==> config.mk <==
export PLATFORM = asap7
export DESIGN_NAME = song_sequencer
export DESIGN_NICKNAME = d
export VERILOG_FILES = /design/src/rtl/music_pkg.sv /design/src/rtl/song_sequencer_beat_countdown.sv /design/src/rtl/song_sequencer.sv
export SDC_FILE = /design/constraint.sdc
export NUM_CORES = 1
export LEC_CHECK = 0
export ABC_AREA = 1
export BUFFER_PORTS_ARGS = -buffer_cell BUFx2_ASAP7_75t_R
export CAP_MARGIN = 20
export CORE_MARGIN = 1
export CORE_UTILIZATION = 45
export CORNER = BC
export DETAILED_ROUTE_END_ITERATION = 10
export PLACE_DENSITY = 0.7
export SLEW_MARGIN = 20
export SYNTH_ARGS = -nofsm -noshare
export SYNTH_HDL_FRONTEND = slang
export SYNTH_SLANG_ARGS = --single-unit
==> constraint.sdc <==
# times in ps, capacitances in fF
create_clock -name clk -period 183 [get_ports clk]
set_clock_uncertainty 20 [all_clocks]
set_input_delay 18.3 -clock clk [delete_from_list [all_inputs] [get_ports clk]]
set_output_delay 18.3 -clock clk [all_outputs]
set_load 1 [all_outputs]
==> src/rtl/music_pkg.sv <==
// music_pkg: shared definitions for the song sequencer and its helpers.
//   - note/duration/beat field widths
//   - bit positions of the fields inside a 16-bit song ROM entry
//   - entry type constants (bit 15 selects note vs. wait)
//   - sequencer state encodings
package music_pkg;

  localparam int unsigned NOTE_W = 6;
  localparam int unsigned DUR_W  = 6;
  localparam int unsigned BEAT_W = 6;

  // Entry layout
  //   note entry : [15]=0, note=[14:9], duration=[8:3], [2:0] unused
  //   wait entry : [15]=1, beats=[5:0], [14:6] unused
  localparam int unsigned ENTRY_TYPE_BIT = 15;
  localparam int unsigned NOTE_MSB       = 14;
  localparam int unsigned NOTE_LSB       = 9;
  localparam int unsigned DUR_MSB        = 8;
  localparam int unsigned DUR_LSB        = 3;
  localparam int unsigned BEATS_MSB      = 5;
  localparam int unsigned BEATS_LSB      = 0;

  localparam logic ENTRY_NOTE = 1'b0;
  localparam logic ENTRY_WAIT = 1'b1;

  // Sequencer state encodings
  localparam logic [2:0] ST_FETCH    = 3'd0;
  localparam logic [2:0] ST_ROMWAIT  = 3'd1;
  localparam logic [2:0] ST_DECODE   = 3'd2;
  localparam logic [2:0] ST_ISSUE    = 3'd3;
  localparam logic [2:0] ST_WAITBEAT = 3'd4;
  localparam logic [2:0] ST_DONE     = 3'd5;

endpackage

==> src/rtl/song_sequencer_beat_countdown.sv <==
// beat_countdown: 6-bit beat down-counter.
// Ports:
//   clk, reset : clock, synchronous active-high reset (count -> 0)
//   load       : load value (has priority over counting)
//   value      : value to load
//   beat       : single-cycle beat tick
//   play       : beats only count while play is high
//   zero       : count is zero
// The counter saturates at zero, so stray beats outside a wait are harmless.
module beat_countdown
  import music_pkg::*;
(
  input  logic              clk,
  input  logic              reset,
  input  logic              load,
  input  logic [BEAT_W-1:0] value,
  input  logic              beat,
  input  logic              play,
  output logic              zero
);

  logic [BEAT_W-1:0] count_q, count_d;

  always_comb begin
    count_d = count_q;
    if (load) begin
      count_d = value;
    end else if (beat && play && (count_q != '0)) begin
      count_d = count_q - 1'b1;
    end
  end

  always_ff @(posedge clk) begin
    if (reset) begin
      count_q <= '0;
    end else begin
      count_q <= count_d;
    end
  end

  assign zero = (count_q == '0);

endmodule

==> src/rtl/song_sequencer.sv <==
// song_sequencer: walks one song in an external synchronous ROM and drives
// the note-load side of the note distributor.
// Ports:
//   clk, reset        : clock, synchronous active-high reset
//   play              : 1 = advance, 0 = pause (gates new fetches and beats)
//   beat              : single-cycle beat tick
//   song              : song select
//   rom_addr          : {song, index} to the song ROM
//   rom_data          : ROM word, valid one cycle after rom_addr
//   load_new_note     : single-cycle note-load strobe
//   note_to_load      : note code (last issued value held between strobes)
//   duration_to_load  : duration in beats (held like note_to_load)
//   song_done         : song finished
// Build option SONG_SEQUENCER_LOOP_EN: when defined, the end of a song wraps
// to entry 0 and song_done pulses for one cycle; otherwise DONE is terminal
// and song_done is sticky until reset or a song change.
module song_sequencer
  import music_pkg::*;
#(
  parameter int unsigned SONG_BITS  = 2,
  parameter int unsigned ENTRY_BITS = 5,
  parameter int unsigned ROM_WIDTH  = 16
) (
  input  logic                          clk,
  input  logic                          reset,
  input  logic                          play,
  input  logic                          beat,
  input  logic [SONG_BITS-1:0]          song,
  output logic [SONG_BITS+ENTRY_BITS-1:0] rom_addr,
  input  logic [ROM_WIDTH-1:0]          rom_data,
  output logic                          load_new_note,
  output logic [NOTE_W-1:0]             note_to_load,
  output logic [DUR_W-1:0]              duration_to_load,
  output logic                          song_done
);

  logic [2:0]            state_q, state_d;
  logic [ENTRY_BITS-1:0] index_q, index_d;
  logic [SONG_BITS-1:0]  song_q, song_d;
  logic                  done_q, done_d;
  logic [NOTE_W-1:0]     pend_note_q, pend_note_d;
  logic [DUR_W-1:0]      pend_dur_q, pend_dur_d;
  logic [NOTE_W-1:0]     last_note_q, last_note_d;
  logic [DUR_W-1:0]      last_dur_q, last_dur_d;

  logic              cnt_load;
  logic [BEAT_W-1:0] cnt_value;
  logic              cnt_zero;

  logic [15:0]       rom_word;
  logic              unused_rom_bits;
  logic              song_chg;
  logic              issue_fire;
  logic              advance;
  logic              end_song;
  logic [BEAT_W-1:0] word_beats;

  assign rom_word        = rom_data[15:0];
  assign unused_rom_bits = ^rom_word[2:0];
  assign word_beats      = rom_word[BEATS_MSB:BEATS_LSB];
  assign song_chg        = (song != song_q);

  // The strobe is gated combinationally so that a reset or song change
  // arriving during ISSUE suppresses it in that very cycle.
  assign issue_fire = (state_q == ST_ISSUE) && !song_chg && !reset;

  beat_countdown u_beat_countdown (
    .clk   (clk),
    .reset (reset),
    .load  (cnt_load),
    .value (cnt_value),
    .beat  (beat),
    .play  (play),
    .zero  (cnt_zero)
  );

  always_comb begin
    state_d     = state_q;
    index_d     = index_q;
    song_d      = song;
    pend_note_d = pend_note_q;
    pend_dur_d  = pend_dur_q;
    last_note_d = last_note_q;
    last_dur_d  = last_dur_q;
`ifdef SONG_SEQUENCER_LOOP_EN
    done_d      = 1'b0;
`else
    done_d      = done_q;
`endif
    cnt_load    = 1'b0;
    cnt_value   = '0;
    advance     = 1'b0;
    end_song    = 1'b0;

    case (state_q)
      ST_FETCH: begin
        if (play) begin
          state_d = ST_ROMWAIT;
        end
      end
      ST_ROMWAIT: begin
        state_d = ST_DECODE;
      end
      ST_DECODE: begin
        pend_note_d = rom_word[NOTE_MSB:NOTE_LSB];
        pend_dur_d  = rom_word[DUR_MSB:DUR_LSB];
        if (rom_word[ENTRY_TYPE_BIT] != ENTRY_WAIT) begin
          state_d = ST_ISSUE;
        end else if (word_beats != '0) begin
          cnt_load  = 1'b1;
          cnt_value = word_beats;
          state_d   = ST_WAITBEAT;
        end else begin
          end_song = 1'b1;
        end
      end
      ST_ISSUE: begin
        last_note_d = pend_note_q;
        last_dur_d  = pend_dur_q;
        advance     = 1'b1;
      end
      ST_WAITBEAT: begin
        if (cnt_zero) begin
          advance = 1'b1;
        end
      end
      ST_DONE: begin
      end
      default: begin
        state_d = ST_FETCH;
      end
    endcase

    if (advance) begin
      if (index_q == '1) begin
        end_song = 1'b1;
      end else begin
        index_d = index_q + 1'b1;
        state_d = ST_FETCH;
      end
    end

    if (end_song) begin
`ifdef SONG_SEQUENCER_LOOP_EN
      index_d = '0;
      state_d = ST_FETCH;
      done_d  = 1'b1;
`else
      state_d = ST_DONE;
      done_d  = 1'b1;
`endif
    end

    // Song change overrides everything; the suppressed strobe must not
    // update the held note/duration either.
    if (song_chg) begin
      index_d     = '0;
      state_d     = ST_FETCH;
      done_d      = 1'b0;
      cnt_load    = 1'b1;
      cnt_value   = '0;
      last_note_d = last_note_q;
      last_dur_d  = last_dur_q;
    end
  end

  always_ff @(posedge clk) begin
    if (reset) begin
      state_q     <= ST_FETCH;
      index_q     <= '0;
      song_q      <= song;
      done_q      <= 1'b0;
      pend_note_q <= '0;
      pend_dur_q  <= '0;
      last_note_q <= '0;
      last_dur_q  <= '0;
    end else begin
      state_q     <= state_d;
      index_q     <= index_d;
      song_q      <= song_d;
      done_q      <= done_d;
      pend_note_q <= pend_note_d;
      pend_dur_q  <= pend_dur_d;
      last_note_q <= last_note_d;
      last_dur_q  <= last_dur_d;
    end
  end

  assign rom_addr         = {song, index_q};
  assign load_new_note    = issue_fire;
  assign note_to_load     = issue_fire ? pend_note_q : last_note_q;
  assign duration_to_load = issue_fire ? pend_dur_q  : last_dur_q;
  assign song_done        = done_q;

endmodule

==> impl_metrics.toml, run 1 <==
[outcome]
status = "complete, but fails checks"
violations = "setup timing"

[worst_setup_path]
critPathMaxFanout = 12
critPathKind = "reg -> out"
endpoint_kind = "output port"
startpoint = "song_q[0]"
r2r_start = "u_beat_countdown.count_q[0]"
required_ps = 145
arrival_ps = 207
crit_path_start_kind = "flop"

[clock_tree]
path_clk_slew_ps = 29
clock_sinks = 41
clock_path_buffers = 2
cts_tree = "done"
clk_latency_ps = 40
cts_buffers = 5
htreeDepth = 2
clock-root-buffer = "BUFx2"

[power]
power.leakage_nw = 33.36
vdd_drop_max_uv = 4359
power.density_nw_per_um2 = 15600

[sta]
worst_pin_slew_ps = 36.72
fin_ws_ps = -62.20
rsz0062_at_grt = "true"
setup_viol = 22
slew_violations = 0
final-hold-violation-count = 0
slew-limit-headroom_pct = 88.52
setup-tns-final_ps = -785.1
period_share_pct = 134.0
final.min_clock_period_ps = 245.2
max_freq_mhz = 4078

[logic_synthesis]
synth_warnings = 1
netlist_area_um2 = 32.38
syn_nets = 282
synth_cell_type_count = 26
ys_ff_latch = 41
syn_avg_cell_area_um2 = 0.1245
ys_seq_area_share_pct = 36.92
postSynthCellCount = 260
synth_area_leader_cell = "DFFHQNx1"
synth_top_area_share_pct = 36.92
yosys-top-cells-area = "DFFHQNx1, NOR2x1, NAND2x1"

[floorplanning]
rows = 31
core_um2 = 70.51
initial_core_util_pct = 45.93
pin_count = 43
die_area_um2 = 109.9
die_w_um = 10.48
fp.dieH_um = 10.48

[worst_hold_path]
min_path_type = "in -> reg"
min_from = "play"

[grt]
grt_first_pass_wirelength_um = 1066
grt_max_degree = 18
grt_pass1_vias = 2613
gr-usage-all-layers_pct = 7.273
globalRouteOverflowTotal = 0

[cells_and_area]
drive_above_1_share_pct = 53.15
n_antenna_cell = 0
final_nets = 418
area_growth_pct = 43.58
instances_no_fill = 459

[route]
vias = 2542
dr.pass1.iters = 2
wl_per_cell_um = 1.342
ant_nets = 0
m3_length_um = 288
drc = 0
first_iter_violations = 60
routed_wl_um = 616
wl_m4_um = 46
wl_m2_um = 265
routed_via_density = 5.538

[placement]
dp.final_hpwl_um = 443.4
dp_cells = 393
port_buffers = 42
gp_congestion = 0.5099

[job]
maxCapViolCount = 0
## registers in the layout, summed over array words and instances (netlist names)
register / count
pend_note_q: 6
last_note_q: 6
last_dur_q: 6
song_done: 1
song_q: 2
state_q: 3
u_beat_countdown.count_q: 6
index_q: 5
pend_dur_q: 6
## final cells by class
cell class / instances / area, um^2
Fill cell: 396 / 24.01
Multi-Input combinational cell: 169 / 18.55
Sequential cell: 41 / 11.97
Timing Repair Buffer: 137 / 11.31
Inverter: 42 / 2.041
Tap cell: 62 / 1.808
Clock buffer: 7 / 0.7144
Clock inverter: 1 / 0.1021
## critical path, stage by stage, from the launching register on
cell	delay, ps
DFFHQNx1	42
XOR2x2	24
NAND2x2	13
NOR2x2	11
NAND2x2	11
BUFx6f	20
NOR2x1	12
AO21x1	17
BUFx2	14
## final timing paths
kind,to,slack [ps],depth (start not counted)
setup reg to reg,state_q[1],-7,7
hold reg to reg,song_done,18,1
setup / recovery,note_to_load[1],-62,8
hold / removal,state_q[0],1,6
## timing repair
item	CTS	global route
setup buffers	4	3
pin swaps	18	13
endpoints found under the setup margin	38	40
hold buffers	52	0
endpoints found under the hold margin	23	0
gates cloned	0	1
gates resized for setup	17	11
## cells by family (layout without fill, tap and decap cells)
| family | Yosys count | count (layout) | synth area share, % |
|---|---|---|---|
| AO/OA/AOI/OAI | 71 | 71 | 23.37 |
| XOR/XNOR | 7 | 7 | 3.467 |
| buffers and inverters | 50 | 187 | 8.014 |
| flip-flops | 41 | 41 | 36.92 |
| AND/OR/NAND/NOR | 91 | 91 | 28.23 |
## where the power goes
group | leakage [nW] | switching [mW] | internal [mW] | total, mW
Sequential | 6.77 | 0.00449 | 0.344 | 0.348
Clock | 0.614 | 0.120 | 0.0923 | 0.213
Combinational | 26.0 | 0.0830 | 0.0813 | 0.164
## routing by layer
layer / part of all wire, % / GRT usage [%]
M7: 0 / 0
M6: 0 / 0
M5: 2.6 / 1.989
M4: 7.5 / 2.388
M3: 47 / 14.18
M2: 43 / 16.88
## through the flow
stage / util [%] / cell area, um^2 / setup WS [ps] / power, mW / hold slack (ps)
2_1_floorplan: - / 32.99 / -27.35 / 0.4537 / -10.90
3_3_place_gp: 57.61 / 40.62 / -13.22 / 0.4953 / 2.736
3_5_place_dp: 57.61 / 40.62 / -14.19 / 0.4958 / 2.834
4_1_cts: 65.10 / 45.90 / -61.29 / 0.7245 / 0.8539
5_1_grt: 65.94 / 46.50 / -71.44 / 0.7434 / 1.667
6_report: 65.94 / 46.50 / -62.20 / 0.7252 / 1.477
## cell usage in the layout (no fill, tap or decap), types with 4 or more instances in the layout
| cell | instances |
|---|---|
| NOR2x2 | 13 |
| NOR2x1 | 26 |
| NAND2x1 | 22 |
| AOI21x1 | 14 |
| AND2x2 | 6 |
| BUFx3 | 41 |
| INVx1 | 32 |
| AO21x1 | 24 |
| XOR2x2 | 7 |
| AND3x1 | 5 |
| BUFx6f | 10 |
| OAI21x1 | 17 |
| DFFHQNx1 | 40 |
| INVx3 | 4 |
| NAND2x2 | 10 |
| INVx2 | 6 |
| OA211x2 | 12 |
| BUFx2 | 91 |
## synth_stat cells
| library cell | number |
|---|---|
| INVx2 | 2 |
| NOR2x1 | 33 |
| NAND3x1 | 3 |
| OR4x1 | 1 |
| INVx3 | 2 |
| AO21x1 | 24 |
| OA211x2 | 12 |
| AND3x1 | 6 |
| XOR2x2 | 7 |
| AOI21x1 | 14 |
| NAND2x2 | 5 |
| BUFx2 | 6 |
| AND4x2 | 1 |
| NOR2x2 | 6 |
| AND2x2 | 6 |
| BUFx6f | 1 |
| AND4x1 | 1 |
| OA21x2 | 3 |
| DFFHQNx1 | 41 |
| AOI22x1 | 1 |
| INVx1 | 38 |
| BUFx3 | 1 |
| NAND3x2 | 1 |
| OAI21x1 | 17 |
| AND2x4 | 1 |
| NAND2x1 | 27 |
Note: power is estimated with default switching activity, not from simulation.
==> run 2: changes to the inputs <==
Settings changed: BUFFER_PORTS_ARGS -buffer_cell BUFx2_ASAP7_75t_R to default, DONT_BUFFER_PORTS from default to 1, PLACE_DENSITY 0.7 to default.
Clock period 183 ps to 200 ps, I/O delays scaled along.
==> impl_metrics.toml, run 2 (same netlist as run 1, synthesis figures left out) <==
[clock_tree]
clock_sinks = 41
htreeDepth = 2
cts_buffers = 5
clock-root-buffer = "BUFx2"
clk_latency_ps = 40
path_clk_slew_ps = 29
clock_path_buffers = 2
cts_tree = "done"

[floorplanning]
die_area_um2 = 109.9
fp.dieH_um = 10.48
pin_count = 43
core_um2 = 70.51
die_w_um = 10.48
rows = 31
initial_core_util_pct = 45.93

[route]
ant_nets = 0
first_iter_violations = 28
vias = 2347
routed_wl_um = 619
dr.pass1.iters = 2
drc = 0
routed_via_density = 5.669
wl_per_cell_um = 1.495

[worst_setup_path]
cp_top_family = "simple AND/OR/NAND/NOR gates"
rr_worst_depth = 8
critPathKind = "reg -> out"
path_buf_inv = 1
critical-path-slowest-cell = "DFFHQNx1"
cp.depth = 7
critPathMaxFanout = 7
required_ps = 160
max_stage_delay_ps = 42
crit_path_start_kind = "flop"
path_cells = "XOR2x2, NAND2x2, NOR2x2, NAND2x2, BUFx6f, NOR2x2, AO21x1"
endpoint_kind = "output port"
arrival_ps = 195

[sta]
final.min_clock_period_ps = 234.5
worst_pin_slew_ps = 40.66
period_share_pct = 117.3
slew-limit-headroom_pct = 87.29
whs_ps = 0.9895
setup_viol = 13
fin_ws_ps = -34.54
setup-tns-final_ps = -412.7
max_freq_mhz = 4264
rsz0062_at_grt = "true"
slew_violations = 0
final-hold-violation-count = 0

[cells_and_area]
fin_area_um2 = 42.11
n_antenna_cell = 0
multi_input_area_um2 = 18.37
area_growth_pct = 30.03
instances_no_fill = 414
final_common_cell = "BUFx2"
fill_cells = 402
final_cell_mix = "BUFx2, DFFHQNx1, INVx1, NAND2x1"
drive_above_1_share_pct = 44.60
final_nets = 374
regArea_um2 = 11.96

[grt]
grt_max_degree = 26
gr-usage-all-layers_pct = 7.263
grt_pass1_vias = 2380
globalRouteOverflowTotal = 0
grt_first_pass_wirelength_um = 1043

[power]
vdd_drop_max_uv = 3334
power.density_nw_per_um2 = 14810
design_power_total_mw = 0.6238
power.leakage_nw = 27.88

[placement]
dp_cells = 330
dp.final_hpwl_um = 421.8
gp_congestion = 0.5167
placed_cell_area_um2 = 35.50
port_buffers = 0

[outcome]
violations = "setup timing"
status = "complete, but fails checks"

[worst_hold_path]
worstHoldPathCells = 5
min_path_type = "in -> reg"

[job]
maxCapViolCount = 0
[run 2: per-stage QoR]
| stage | util (%) | setup slack (ps) |
|---|---|---|
| 2_1_floorplan | - | -10.57 |
| 3_3_place_gp | 50.35 | 7.658 |
| 3_5_place_dp | 50.35 | 5.684 |
| 4_1_cts | 59.18 | -33.06 |
| 5_1_grt | 59.72 | -41.78 |
| 6_report | 59.72 | -34.54 |
[run 2: power breakdown]
part	switching [mW]	internal, mW	leakage [nW]	total, mW
clock network	0.105	0.0708	0.495	0.176
logic	0.0687	0.0606	20.7	0.129
registers	0.00460	0.314	6.73	0.319
[run 2: metal layers]
metal	up-vias	wire [um]	track usage, %
M1	1011	-	-
M2	1230	253	15.78
M3	79	304	14.92
M4	27	41	2.535
M5	0	18	2.027
M6	0	0	0
M7	-	0	0
[run 2: worst register-to-register path: cells and delay by family, from the launching register on]
family                    cells  stage delay, ps
buffers and inverters         4              50
DFF                           1              42
and+or+nand+nor               3              44
xor gates and xnor gates      1              30
[run 2: repair_timing]
action,CTS,global route
cloned,1,0
pin swaps,2,0
gates resized for setup,0,8
endpoints found under the hold margin,40,0
hold buffers,74,0
endpoints found under the setup margin,13,16
setup buffers,1,1
[run 2: layout make-up]
class | count | area share (%)
well taps | 62 | 4.294
clock inverters | 1 | 0.1731
inverters | 42 | 4.605
clock buffers | 6 | 1.420
repair buffers | 93 | 17.49
flip-flops and latches | 41 | 28.39
multi-input cells | 169 | 43.63
[run 2: final timing paths]
| kind | from | end | slack [ps] |
|---|---|---|---|
| worst max register to register | song_q[0] | state_q[1] | 4 |
| worst min register to register | song_done | song_done | 18 |
| worst min-delay path | rom_data[3] | u_beat_countdown.count_q[3] | 1 |
| worst max-delay path | song_q[0] | note_to_load[4] | -35 |
==> run 3: changes to the inputs <==
Settings changed: CORE_UTILIZATION 45 to 25, RECOVER_POWER from default to 50.
==> impl_metrics.toml, run 3 (same netlist as run 1, synthesis figures left out) <==
[outcome]
status = "complete, but fails checks"
violations = "setup timing"

[grt]
globalRouteOverflowTotal = 0
grt_first_pass_wirelength_um = 1102
grt_max_degree = 17
grt_pass1_vias = 2426
gr-usage-all-layers_pct = 4.838

[cells_and_area]
n_antenna_cell = 0
area_growth_pct = 38.63
final_nets = 396
drive_above_1_share_pct = 48.53
finish.utilization_pct = 35.76
fin_area_um2 = 44.89
final_common_cell = "BUFx2"
final_cell_mix = "BUFx2, DFFHQNx1, INVx1, NAND2x1"

[floorplanning]
die_w_um = 13.38
pin_count = 43
rows = 41
fp.dieH_um = 13.38
die_area_um2 = 179.1
core_um2 = 125.5
initial_core_util_pct = 25.80

[power]
power.leakage_nw = 29.81
design_power_total_mw = 0.6742
power.density_nw_per_um2 = 15020
vdd_drop_max_uv = 3748

[route]
drc = 0
routed_wl_um = 680
wl_per_cell_um = 1.488
first_iter_violations = 44
vias = 2519
dr.pass1.iters = 3
ant_nets = 0
routed_via_density = 5.512

[worst_setup_path]
cp_common_cell = "NAND2x2"
arrival_ps = 196
cp_top_family = "simple AND/OR/NAND/NOR gates"
endpoint_kind = "output port"
crit_path_start_kind = "flop"
critical-path-slowest-cell = "DFFHQNx1"
critPathMaxFanout = 10
path_buf_inv = 1
required_ps = 160
critPathKind = "reg -> out"
path_cells = "XOR2x2, NAND2x2, NOR2x2, NAND2x2, BUFx6f, NOR2x1, AO21x1"
max_stage_delay_ps = 40

[clock_tree]
htreeDepth = 2
cts_tree = "done"
clock_sinks = 41
cts_buffers = 5
clk_latency_ps = 43
clock_path_buffers = 2
path_clk_slew_ps = 20
clock-root-buffer = "BUFx4"

[job]
maxCapViolCount = 0

[sta]
setup-tns-final_ps = -424.7
max_freq_mhz = 4231
setup_viol = 14
final.min_clock_period_ps = 236.4
period_share_pct = 118.2
slew_violations = 0
rsz0062_at_grt = "true"
slew-limit-headroom_pct = 87.64
fin_ws_ps = -36.35
worst_pin_slew_ps = 39.57
final-hold-violation-count = 0

[placement]
dp.final_hpwl_um = 475.6
gp_congestion = 0.5224
placed_cell_area_um2 = 36.38
port_buffers = 0

[worst_hold_path]
min_path_type = "in -> reg"
run 3: cell count changes in the layout (fill, tap and decap cells not counted):
cell / before / now
BUFx3: 15 / 21
INVx2: 3 / 4
CKINVDCx5p33: 0 / 1
INVx3: 3 / 4
BUFx4: 0 / 5
INVx1: 37 / 35
BUFx2: 78 / 89
run 3: layout make-up:
cell class / instances / area [um^2]
Timing Repair Buffer: 115 / 9.054
Fill cell: 611 / 80.64
Multi-Input combinational cell: 169 / 18.37
Sequential cell: 41 / 11.96
Inverter: 42 / 1.983
Clock inverter: 2 / 0.3937
Clock buffer: 6 / 0.7436
Tap cell: 82 / 2.391
run 3: worst paths after layout:
kind / start / slack, ps / endpoint / depth (start not counted)
setup / recovery: song_q[0] / -36 / duration_to_load[5] / 7
hold / removal: rom_data[14] / 1 / pend_note_q[5] / 4
setup reg to reg: song_q[0] / -0.2 / state_q[1] / 9
hold reg to reg: song_done / 18 / song_done / 1
run 3: per-stage QoR:
step	hold slack, ps	setup slack [ps]	instances
6_report	1.460	-36.35	457
4_1_cts	0.02078	-36.63	457
5_1_grt	0.4176	-45.35	457
3_5_place_dp	-9.025	1.258	354
3_3_place_gp	-9.022	2.750	354
2_1_floorplan	-9.198	-10.57	260
run 3: worst reg2reg max path, stage by stage, from the launching register on:
cell	delay [ps]
DFFHQNx1	40
XOR2x2	30
NAND2x2	9
NOR2x2	11
BUFx3	14
BUFx3	12
BUFx6f	12
BUFx3	12
BUFx6f	12
AND4x2	24
run 3: power by group:
| part | leakage (nW) | internal, mW | switching [mW] |
|---|---|---|---|
| logic | 22.3 | 0.0656 | 0.0713 |
| clock network | 0.752 | 0.101 | 0.117 |
| registers | 6.73 | 0.314 | 0.00450 |
| total | 29.8 | 0.481 | 0.193 |
run 3: metal layers:
layer	GRT usage, %	wire length (um)	part of all wire [%]	vias to the layer above
M3	9.053	309	45	121
M4	1.494	55	8.1	25
M7	0	0	0	-
M5	1.770	28	4.1	0
M1	-	-	-	1056
M6	0	0	0	0
M2	11.42	287	42	1317
run 3: what timing repair did:
| action | 4_1_cts | 5_1_grt |
|---|---|---|
| hold buffers | 89 | 0 |
| hold endpoints to repair | 37 | 0 |
| resized for setup | 6 | 9 |
| cloned | 1 | 0 |
| setup endpoints to repair | 13 | 15 |
| pin swaps | 0 | 0 |
| setup buffers | 5 | 1 |
